`src/rtl/fp_mul_scheduler.sv`:
```
// Purpose: round-robin arbiter sharing one multi-cycle FP multiplier between requesters A and B.
// Latency: legal rounding mode LAT+1 cycles from ready to response, illegal mode 1 cycle.
// Backpressure: one op outstanding; both readies stay low until the response is taken with r_ready.
module fp_mul_scheduler #(
    parameter int LAT = 1
) (
    input  logic        clk,
    input  logic        rst,
    input  logic        a_valid,
    output logic        a_ready,
    input  logic [31:0] a_x,
    input  logic [31:0] a_y,
    input  logic [2:0]  a_rm,
    input  logic        b_valid,
    output logic        b_ready,
    input  logic [31:0] b_x,
    input  logic [31:0] b_y,
    input  logic [2:0]  b_rm,
    output logic [31:0] m_x,
    output logic [31:0] m_y,
    output logic [2:0]  m_rm,
    input  logic [31:0] m_z,
    input  logic        m_ovrf,
    input  logic        m_udrf,
    output logic        r_valid,
    input  logic        r_ready,
    output logic        r_id,
    output logic [31:0] r_z,
    output logic        r_ovrf,
    output logic        r_udrf,
    output logic        r_inv
);

    typedef enum logic [1:0] {IDLE, CALC, DONE} state_e;

    localparam logic [3:0]  CNT_INIT = 4'(LAT - 1);
    localparam logic [31:0] QNAN     = 32'h7FC0_0000;
    localparam logic [2:0]  RM_MAX   = 3'd4;

    state_e      state_q, state_d;
    logic [3:0]  cnt_q, cnt_d;
    logic        last_b_q, last_b_d;   // 1 = B was served last, so A wins the next tie
    logic [31:0] m_x_q, m_x_d;
    logic [31:0] m_y_q, m_y_d;
    logic [2:0]  m_rm_q, m_rm_d;
    logic        id_q, id_d;
    logic [31:0] r_z_q, r_z_d;
    logic        r_ovrf_q, r_ovrf_d;
    logic        r_udrf_q, r_udrf_d;
    logic        r_inv_q, r_inv_d;

    logic        grant_a;
    logic        grant_b;
    logic        in_idle;
    logic        accept;
    logic [2:0]  sel_rm;

    // Arbitration: a lone requester wins; on a tie the one not served last wins.
    always_comb begin
        grant_a = a_valid && (!b_valid || last_b_q);
        grant_b = b_valid && !grant_a;
        in_idle = (state_q == IDLE) && !rst;   // keeps readies low while reset is held
        accept  = in_idle && (grant_a || grant_b);
        sel_rm  = grant_b ? b_rm : a_rm;
    end

    assign a_ready = in_idle && grant_a;
    assign b_ready = in_idle && grant_b;

    // Next-state and datapath: latch operands on accept, count out the settle time, hold the response.
    always_comb begin
        state_d  = state_q;
        cnt_d    = cnt_q;
        last_b_d = last_b_q;
        m_x_d    = m_x_q;
        m_y_d    = m_y_q;
        m_rm_d   = m_rm_q;
        id_d     = id_q;
        r_z_d    = r_z_q;
        r_ovrf_d = r_ovrf_q;
        r_udrf_d = r_udrf_q;
        r_inv_d  = r_inv_q;
        case (state_q)
            IDLE: begin
                if (accept) begin
                    m_x_d    = grant_b ? b_x : a_x;
                    m_y_d    = grant_b ? b_y : a_y;
                    m_rm_d   = sel_rm;
                    id_d     = grant_b;
                    last_b_d = grant_b;
                    if (sel_rm <= RM_MAX) begin
                        state_d = CALC;
                        cnt_d   = CNT_INIT;
                    end else begin
                        // Illegal mode never touches the multiplier: answer with a quiet NaN.
                        state_d  = DONE;
                        r_z_d    = QNAN;
                        r_inv_d  = 1'b1;
                        r_ovrf_d = 1'b0;
                        r_udrf_d = 1'b0;
                    end
                end
            end
            CALC: begin
                if (cnt_q == 4'd0) begin
                    state_d  = DONE;
                    r_z_d    = m_z;
                    r_ovrf_d = m_ovrf;
                    r_udrf_d = m_udrf;
                    r_inv_d  = 1'b0;
                end else begin
                    cnt_d = cnt_q - 4'd1;
                end
            end
            DONE: begin
                if (r_ready) begin
                    state_d = IDLE;
                end
            end
            default: begin
                state_d = IDLE;
            end
        endcase
    end

    // State register; reset abandons any operation in flight and clears every output.
    always_ff @(posedge clk or posedge rst) begin
        if (rst) begin
            state_q  <= IDLE;
            cnt_q    <= 4'd0;
            last_b_q <= 1'b1;
            m_x_q    <= 32'd0;
            m_y_q    <= 32'd0;
            m_rm_q   <= 3'd0;
            id_q     <= 1'b0;
            r_z_q    <= 32'd0;
            r_ovrf_q <= 1'b0;
            r_udrf_q <= 1'b0;
            r_inv_q  <= 1'b0;
        end else begin
            state_q  <= state_d;
            cnt_q    <= cnt_d;
            last_b_q <= last_b_d;
            m_x_q    <= m_x_d;
            m_y_q    <= m_y_d;
            m_rm_q   <= m_rm_d;
            id_q     <= id_d;
            r_z_q    <= r_z_d;
            r_ovrf_q <= r_ovrf_d;
            r_udrf_q <= r_udrf_d;
            r_inv_q  <= r_inv_d;
        end
    end

    assign m_x     = m_x_q;
    assign m_y     = m_y_q;
    assign m_rm    = m_rm_q;
    assign r_valid = (state_q == DONE);
    assign r_id    = id_q;
    assign r_z     = r_z_q;
    assign r_ovrf  = r_ovrf_q;
    assign r_udrf  = r_udrf_q;
    assign r_inv   = r_inv_q;

endmodule
```
`config.mk`:
```
export PLATFORM = asap7
export DESIGN_NAME = fp_mul_scheduler
export DESIGN_NICKNAME = d
export VERILOG_FILES = /design/src/rtl/fp_mul_scheduler.sv
export SDC_FILE = /design/constraint.sdc
export NUM_CORES = 1
export LEC_CHECK = 0
export BUFFER_PORTS_ARGS = -buffer_cell BUFx3_ASAP7_75t_R
export CAP_MARGIN = 5
export CORE_MARGIN = 1.5
export CORE_UTILIZATION = 46
export CORNER = TC
export CTS_BUF_LIST = BUFx4_ASAP7_75t_R BUFx8_ASAP7_75t_R
export CTS_CLUSTER_SIZE = 28
export DETAILED_ROUTE_END_ITERATION = 7
export HOLD_SLACK_MARGIN = 6.0
export PLACE_DENSITY = 0.91
export SETUP_SLACK_MARGIN = 10.0
export SLEW_MARGIN = 15
export SYNTH_ARGS = -nofsm -noshare
export SYNTH_HDL_FRONTEND = slang
export SYNTH_SLANG_ARGS = --single-unit
export TNS_END_PERCENT = 10
```
`constraint.sdc`:
```
# times in ps, capacitances in fF
create_clock -name clk -period 506 [get_ports clk]
set_input_delay 101.2 -clock clk [delete_from_list [all_inputs] [get_ports clk]]
set_output_delay 101.2 -clock clk [all_outputs]
set_load 1 [all_outputs]
```
==> results of run 1 <==
## metrics by stage
step	cell area [um2]	worst slack [ps]	power, mW	hold slack [ps]
6_report	114.4	140.2	1.151	46.26
3_5_place_dp	112.3	139.3	1.023	57.71
3_3_place_gp	112.3	143.2	1.013	57.36
5_1_grt	114.4	128.4	1.196	41.11
4_1_cts	114.0	140.9	1.155	44.46
2_1_floorplan	87.44	74.23	0.7934	56.03
## power breakdown
part,internal (mW),total (mW),switching (mW)
Combinational,0.273,0.523,0.249
Clock,0.0532,0.138,0.0847
Sequential,0.408,0.490,0.0825
## flip-flops by register name (all words and copies together), names as in the netlist, 2 cells and up
register / flops
cnt_q: 4
m_rm: 3
m_x: 32
m_y: 32
r_z: 32
state_q: 2
## worst max-delay path, cell delays in order, from the launching register on
cell	delay [ps]
DFFASRHQNx1	89
NAND2x1	38
OR3x1	32
INVx1	16
BUFx3	21
## routing by layer
layer	up-vias	GRT usage	part of all wire
M4	158	0.06855	0.19
M6	0	0	0
M7	-	0	0
M3	583	0.1635	0.41
M5	2	0.04766	0.088
M2	3406	0.1840	0.31
M1	2563	-	-
## cell type report
cell class | instances | share of cell area
tap | 98 | 0.02497
sequential | 110 | 0.3644
multi-input combinational | 276 | 0.2593
timing repair buffer | 285 | 0.2224
tie | 110 | 0.04204
clock inverter | 4 | 0.003185
clock buffer | 12 | 0.01198
inverter | 187 | 0.07173
## kinds of logic (layout without fill, tap and decap cells)
family,Yosys count,in the layout
simple gates,92,92
compound gates,184,184
other cells,1,110
flops,110,110
buf+inv,226,488
## layout by cell type, fill, tap and decap left out
master	count
BUFx3	282
INVx1	186
DFFASRHQNx1	110
TIEHIx1	110
NAND2x1	74
OA211x2	69
AOI21x1	68
AO32x1	26
BUFx4	10
AOI22x1	9
AND3x1	7
OAI21x1	6
OR2x2	4
OA21x2	3
AO21x1	3
OR3x1	3
NOR2x1	2
BUFx8	2
INVx3	1
AND4x2	1
AND2x2	1
INVx4	1
INVx5	1
INVx6	1
INVx2	1
BUFx10	1
BUFx6f	1
BUFx24	1
## path summary, 6_finish.rpt
| kind | slack, ps | endpoint | cells after the start |
|---|---|---|---|
| min in group asynchronous | 66 | cnt_q[0]$_DFFE_PP0P_ | 3 |
| hold reg to reg | 56 | m_x[12]$_DFFE_PP0P_ | 1 |
| setup reg to reg | 143 | m_y[28]$_DFFE_PP0P_ | 6 |
| setup / recovery | 140 | b_ready | 4 |
| max in group asynchronous | 304 | last_b_q$_DFFE_PP1P_ | 3 |
| hold / removal | 46 | r_z[23]$_DFFE_PP0P_ | 3 |
==> reports/qor.yml, run 1 <==
outcome:
  run_status: "finished clean"
timing:
  fmax_mhz: 2733
  worst_slew_pin_slew_ps: 250.8
  hold_violations: 0
  rsz0062_at_grt: "false"
  drv_slew: 0
  fin_crit_ps: 365.8
  setup_tns_ps: 0
  finalClockSkew_ps: 4.202
  slew_headroom: 0.2163
  layout_worst_path_cycle_share: 0.7230
  setup_viol: 0
cells_and_area:
  final_cells: 1082
  nNetsFinal: 1152
  nFillCells: 896
  multiInputGateArea_um2: 29.67
  drive_gt1_frac: 0.3862
  diodes: 0
  seq_area_um2: 41.70
  utilization: 0.6459
  syn2layout_area_growth_pct: 38.45
grt:
  grt_max_degree: 133
  grt_use_total: 0.09291
  grt_pass1_wl_um: 3181
  globalRouteOverflowTotal: 0
  grt_pass1_vias: 6327
logic_synthesis:
  synth.most_common_cell: "INVx1"
  async_flop_share: 1.000
  synth-main-ff-cell: "DFFASRHQNx1"
  synth-compound-area-share: 0.2612
  ys_ff_latch: 110
  synthAdderAreaFrac: 0
  ys_top_cells_by_count: "INVx1, DFFASRHQNx1, NAND2x1, OA211x2, AOI21x1"
  synth_area_leaders: "DFFASRHQNx1, INVx1, OA211x2, AOI21x1, NAND2x1"
  yosys.area.top_type: "DFFASRHQNx1"
  yosysSeqAreaShare: 0.5045
  yosysUniqueCellTypes: 21
  synth_area_per_cell_um2: 0.1348
  netlist_area_um2: 82.65
  ys_warn_count: 1
  synth_comb_area_leader: "compound AO/OA/AOI/OAI gates"
  synthCells: 613
  synthXorXnorAreaFrac: 0
  synth_top_area_share: 0.5045
  synth-simple-area-share: 0.09772
cts:
  insertion_delay_ps: 66
  clock_tree.root_cell: "BUFx4"
  clk_pin_slew_ps: 31
  numCtsBuffers: 9
  cts_max_path_buffers: 2
  post_cts_resized: 0
  cts.sinks: 110
  h-tree-depth: 3
  cts_setup_buffers: 0
  tritoncts: "built"
  holdBufCountCts: 0
critical_path:
  cp_max_fo: 7
  required_ps: 405
  reg2reg_from: "last_b_q$_DFFE_PP1P_"
  end_kind: "primary output"
  critical_path_arrival_ps: 265
  worstSetupPathType: "flop to primary output"
  crit_path_start_kind: "flop"
  cp-startpoint: "state_q[1]$_DFFE_PP0P_"
floorplanning:
  core_um2: 177.2
  start_util: 0.4665
  dieHeight_um: 16.40
  dieArea_um2: 269.1
  dieWidth_um: 16.40
  pin_count: 279
  std_cell_rows: 49
run:
  cap_violations: 0
drt:
  wl_m4_um: 402
  postRouteWirelength_um: 2092
  post-route-drc-count: 0
  drt_pre_antenna_iters: 4
  dr_wl_m3_um: 861
  num_vias: 6712
  via_per_inst: 6.203
  drt-initial-drc-count: 174
  final_antenna_net_count: 0
  wl_m2_um: 643
  avgRoutedWirePerCell_um: 1.933
worst_hold_path:
  worstHoldStart: "m_z[23]"
  min_path_type: "input port to flop"
pwr:
  power.leakage_nw: 84.49
  p_per_area_nw_per_um2: 10060
  peakVddDrop_mv: 2.534
place:
  place_congestion: 0.5757
  post-dp-hpwl_um: 1687
  dp_cells: 1065
  placement.io_buffers: 278
(Power assumes the default switching activity.)
==> run 2, diff against run 1 <==
Settings changed: CORE_UTILIZATION 46 to 51, PLACE_DENSITY 0.91 to 0.95.
Clock period 506 ps to 340 ps, I/O delays scaled along.
==> reports/qor.yml, run 2 (synthesized netlist as in run 1, its figures left out) <==
timing:
  fin_crit_ps: 311.3
  rsz0062_at_grt: "false"
  worst_slew_pin_slew_ps: 186.1  # -64.66 ps
  fmax_mhz: 3212
  layout_worst_path_cycle_share: 0.9157
  fin_ws_ps: 28.67  # -111.5 ps
  finalClockSkew_ps: 4.481  # +0.2782 ps
  hold_slack_ps: 14.72  # -31.54 ps
  slew_headroom: 0.4183  # +0.2021
  setup_tns_ps: 0  # unchanged
  drv_slew: 0  # unchanged
  hold_violations: 0  # unchanged
  setup_viol: 0  # unchanged
critical_path:
  cp_max_fo: 4  # -3
  end_kind: "primary output"
  worstSetupPathType: "flop to primary output"
  critical_path_arrival_ps: 243  # -21 ps
  crit_path_start_kind: "flop"
  reg2reg_depth: 5  # -1
  required_ps: 272  # -133 ps
outcome:
  run_status: "finished clean"
pwr:
  power.leakage_nw: 85.23  # +0.88%
  p_per_area_nw_per_um2: 15060  # +50%
  peakVddDrop_mv: 4.222  # +67%
floorplanning:
  core_um2: 157.6  # -11%
  dieArea_um2: 247.4  # -8.0%
  dieHeight_um: 15.73  # -4.1%
  std_cell_rows: 46  # -6.1%
  start_util: 0.5244  # +0.05791
  pin_count: 279  # unchanged
  dieWidth_um: 15.73  # -4.1%
drt:
  avgRoutedWirePerCell_um: 2.010  # +4.0%
  via_per_inst: 6.397  # +3.1%
  top_layer_used: "M5"
  post-route-drc-count: 0  # unchanged
  drt_pre_antenna_iters: 4  # unchanged
  dr_wl_m3_um: 967  # +12%
  final_antenna_net_count: 0  # unchanged
  wl_m2_um: 610  # -5.1%
  postRouteWirelength_um: 2175  # +4.0%
  num_vias: 6922  # +3.1%
  drt-initial-drc-count: 319  # +83%
  wl_m4_um: 424  # +5.5%
place:
  pre_cts_ws_ps: 43.18  # -96.15 ps
  post-dp-hpwl_um: 1745  # +3.4%
  place_congestion: 0.5869  # +1.9%
  placement.io_buffers: 278  # unchanged
cells_and_area:
  syn2layout_area_growth_pct: 39.09
  nFillCells: 773  # -14%
  nNetsFinal: 1158  # +0.52%
  final_common_cell: "BUFx3"
  mostFrequentLayoutCells: "BUFx3, INVx1, DFFASRHQNx1, TIEHIx1, NAND2x1"
  diodes: 0  # unchanged
  seq_area_um2: 41.70  # unchanged
  drive_gt1_frac: 0.3899  # +0.003720
  multiInputGateArea_um2: 29.67  # unchanged
cts:
  clock_tree.root_cell: "BUFx4"
  cts_max_path_buffers: 2  # unchanged
  h-tree-depth: 3  # unchanged
  holdBufCountCts: 0  # unchanged
  numCtsBuffers: 9  # unchanged
  tritoncts: "built"
  insertion_delay_ps: 67  # about the same
  post_cts_resized: 0  # unchanged
  cts.sinks: 110  # unchanged
  clk_pin_slew_ps: 29  # -2 ps
grt:
  globalRouteOverflowTotal: 0  # unchanged
  grt_pass1_wl_um: 3324  # +4.5%
  grt_use_total: 0.1054  # +0.01251
  grt_max_degree: 111  # -17%
  grt_pass1_vias: 6481  # +2.4%
worst_hold_path:
  min_path_type: "input port to flop"
  hold_depth: 3  # unchanged
run:
  cap_violations: 0  # unchanged
[run 2: final timing paths]
kind | start | end | slack, ps
max in group asynchronous | rst | last_b_q$_DFFE_PP1P_ | 195
max | last_b_q$_DFFE_PP1P_ | b_ready | 29
min | m_z[27] | r_z[27]$_DFFE_PP0P_ | 15
max reg2reg | last_b_q$_DFFE_PP1P_ | m_x[5]$_DFFE_PP0P_ | 48
min in group asynchronous | rst | state_q[0]$_DFFE_PP0P_ | 47
min reg2reg | m_y[18]$_DFFE_PP0P_ | m_y[18]$_DFFE_PP0P_ | 56
[run 2: critical path: stages (launching register included)]
cell         delay [ps]
DFFASRHQNx1          77
OAI21x1              34
OR3x1                31
INVx1                14
BUFx3                20
[run 2: per-layer routing]
metal | vias to the layer above | track usage
M1 | 2575 | -
M2 | 3554 | 0.1979
M3 | 636 | 0.1964
M4 | 157 | 0.07871
M5 | 0 | 0.05070
M6 | 0 | 0
M7 | - | 0
[run 2: final cells by class]
cell class	count	share of cell area
timing repair buffer	291	0.2250
clock inverter	3	0.001776
tap	92	0.02334
sequential	110	0.3627
tie	110	0.04185
multi-input combinational	276	0.2581
inverter	187	0.07381
clock buffer	13	0.01344
[run 2: what timing repair did]
action | CTS | global route
pin swaps | 0 | 0
endpoints found under the setup margin | 1 | 1
setup buffers | 1 | 2
[run 2: report_power, final]
part / internal (mW) / switching (mW)
registers: 0.607 / 0.121
clock network: 0.0858 / 0.121
logic: 0.415 / 0.382
total: 1.11 / 0.624
[run 2: per-stage QoR]
step                  util  instance area, um2  total power, mW  instances
floorplan                -               87.71            1.180        722
global placement    0.7167               113.0            1.516       1063
detailed placement  0.7167               113.0            1.534       1063
CTS                 0.7283               114.8            1.734       1080
global route        0.7294               115.0            1.800       1082
finish              0.7294               115.0            1.731       1082
==> run 3, diff against run 2 <==
Settings changed: CAP_MARGIN 5 to 0, MAX_ROUTING_LAYER from default to M5.
==> reports/qor.yml, run 3 (synthesized netlist as in run 1, its figures left out) <==
grt:
  globalRouteOverflowTotal: 0  # unchanged
  grt_pass1_vias: 6387  # -1.5%
  grt_pass1_wl_um: 3244  # -2.4%
  grt_use_total: 0.1349  # +0.02944
  grt_max_degree: 111  # unchanged
drt:
  drt-initial-drc-count: 279  # -13%
  post-route-drc-count: 0  # unchanged
  final_antenna_net_count: 0  # unchanged
  num_vias: 6752  # -2.5%
  wl_m2_um: 643  # +5.4%
  drt_pre_antenna_iters: 4  # unchanged
  dr_wl_m3_um: 926  # -4.2%
  avgRoutedWirePerCell_um: 1.978  # -1.6%
  postRouteWirelength_um: 2138  # -1.7%
  via_per_inst: 6.246  # -2.4%
  wl_m4_um: 385  # -9.2%
pwr:
  peakVddDrop_mv: 3.882  # -8.1%
  seqPwrFrac: 0.426  # +0.006
  combinationalPowerShare: 0.462  # +0.002
  sw_frac_of_total: 0.3611  # +0.0008244
  cellInternalPower_mw: 1.092  # -1.4%
  p_per_area_nw_per_um2: 14910  # -1.0%
  power.switching_uw: 617.3  # -1.0%
  clkPwrFrac: 0.112  # -0.007
  power.leakage_nw: 84.82  # -0.49%
place:
  place_congestion: 0.6474  # +10%
  pre_cts_ws_ps: 44.29  # +1.102 ps
  post-dp-hpwl_um: 1719  # -1.5%
  place_area_um2: 113.0  # unchanged
  placement.io_buffers: 278  # unchanged
cts:
  h-tree-depth: 3  # unchanged
  numCtsBuffers: 9  # unchanged
  clk_pin_slew_ps: 30  # about the same
  cts_max_path_buffers: 2  # unchanged
  insertion_delay_ps: 67  # about the same
  cts.sinks: 110  # unchanged
  clock_tree.root_cell: "BUFx4"
  holdBufCountCts: 0  # unchanged
  tritoncts: "built"
cells_and_area:
  final_common_cell: "BUFx3"
  diodes: 0  # unchanged
  mostFrequentLayoutCells: "BUFx3, INVx1, DFFASRHQNx1, TIEHIx1, NAND2x1"
  drive_gt1_frac: 0.3893  # -0.0006169
  syn2layout_area_growth_pct: 38.75
  utilization: 0.7277  # -0.001757
  stdcell_area_um2: 114.7  # -0.24%
  nNetsFinal: 1157  # -0.086%
critical_path:
  critical_path.max_stage_delay_ps: 78  # about the same
  slowest_stage: "DFFASRHQNx1"
  reg2reg_depth: 5  # unchanged
  worstSetupPathType: "flop to primary output"
  critical_path_arrival_ps: 247  # +3 ps
  crit_path_start_kind: "flop"
  reg2reg_from: "last_b_q$_DFFE_PP1P_"
  crit_buf_inv: 2  # unchanged
  crit_chain: "OAI21x1 > OR3x1 > INVx1 > BUFx3"
  critical-path-top-delay-family: "flip-flops"
  r2r_end: "m_x[31]$_DFFE_PP0P_"
  end_kind: "primary output"
  worst-r2r-setup-slack_ps: 47  # about the same
  cp_max_fo: 4  # unchanged
  required_ps: 272  # about the same
floorplanning:
  core_um2: 157.6  # unchanged
  dieArea_um2: 247.4  # unchanged
  std_cell_rows: 46  # unchanged
  start_util: 0.5244  # unchanged
  pin_count: 279  # unchanged
  dieHeight_um: 15.73  # unchanged
  dieWidth_um: 15.73  # unchanged
timing:
  fin_crit_ps: 314.7  # +3.323 ps
  slew_headroom: 0.2331  # -0.1852
  layout_worst_path_cycle_share: 0.9255  # +0.009772
  worst_slew_pin_slew_ps: 245.4  # +59.28 ps
  fin_ws_ps: 25.34  # -3.323 ps
  setup_tns_ps: 0  # unchanged
  fmax_mhz: 3178  # -1.1%
  rsz0062_at_grt: "false"
  finalClockSkew_ps: 5.017  # +0.5370 ps
  drv_slew: 0  # unchanged
  setup_viol: 0  # unchanged
  hold_violations: 0  # unchanged
run:
  cap_violations: 0  # unchanged
worst_hold_path:
  hold_depth: 3  # unchanged
  hold_path_end: "r_z[25]$_DFFE_PP0P_"
  worstHoldStart: "m_z[25]"
  min_path_type: "input port to flop"
outcome:
  run_status: "finished clean"
run 3: worst max path at each step:
stage / startpoint / depth (start not counted) / to
after floorplan: rst / 6 / r_z[22]$_DFFE_PP0P_
after global placement: b_rm[0] / 7 / r_z[10]$_DFFE_PP0P_
after detailed placement: b_rm[0] / 7 / r_z[16]$_DFFE_PP0P_
after CTS: last_b_q$_DFFE_PP1P_ / 4 / b_ready
after global routing: last_b_q$_DFFE_PP1P_ / 4 / b_ready
final: last_b_q$_DFFE_PP1P_ / 4 / b_ready
run 3: layout make-up:
cell class,count,area (um2)
Fill cell,795,42.92
Sequential cell,110,41.70
Multi-Input combinational cell,276,29.67
Timing Repair Buffer,290,25.78
Inverter,187,8.486
Tie cell,110,4.811
Tap cell,92,2.683
Clock buffer,12,1.298
Clock inverter,4,0.2624
run 3: tightest hold or removal path: cells and delay by family:
kind	cells	cell delay [ps]
buffers and inverters	2	22
AO/OA/AOI/OAI	1	9
run 3: metrics by stage:
stage / hold WS (ps) / instances / total power [mW]
after floorplan: 56.03 / 722 / 1.180
after global placement: 57.34 / 1063 / 1.516
after detailed placement: 57.82 / 1063 / 1.532
after CTS: 13.38 / 1080 / 1.719
after global routing: 9.486 / 1081 / 1.781
final: 15.89 / 1081 / 1.710
run 3: repair_timing:
action / CTS / global route
setup endpoints to repair: 1 / 1
hold endpoints to repair: 0 / 0
setup buffers: 1 / 1
gates resized for setup: 0 / 0
run 3: per-layer routing:
metal | track usage | share of wire
M7 | - | 0
M6 | - | 0
M5 | 0.05514 | 0.085
M4 | 0.07171 | 0.18
M3 | 0.1847 | 0.43
M2 | 0.2050 | 0.30
run 3: power by group through the flow:
stage,registers (mW),clock network (mW),logic (mW)
after floorplan,0.723,0,0.457
after global placement,0.739,0,0.777
after detailed placement,0.743,0,0.789
after CTS,0.729,0.196,0.794
after global routing,0.739,0.206,0.836
final,0.728,0.192,0.789
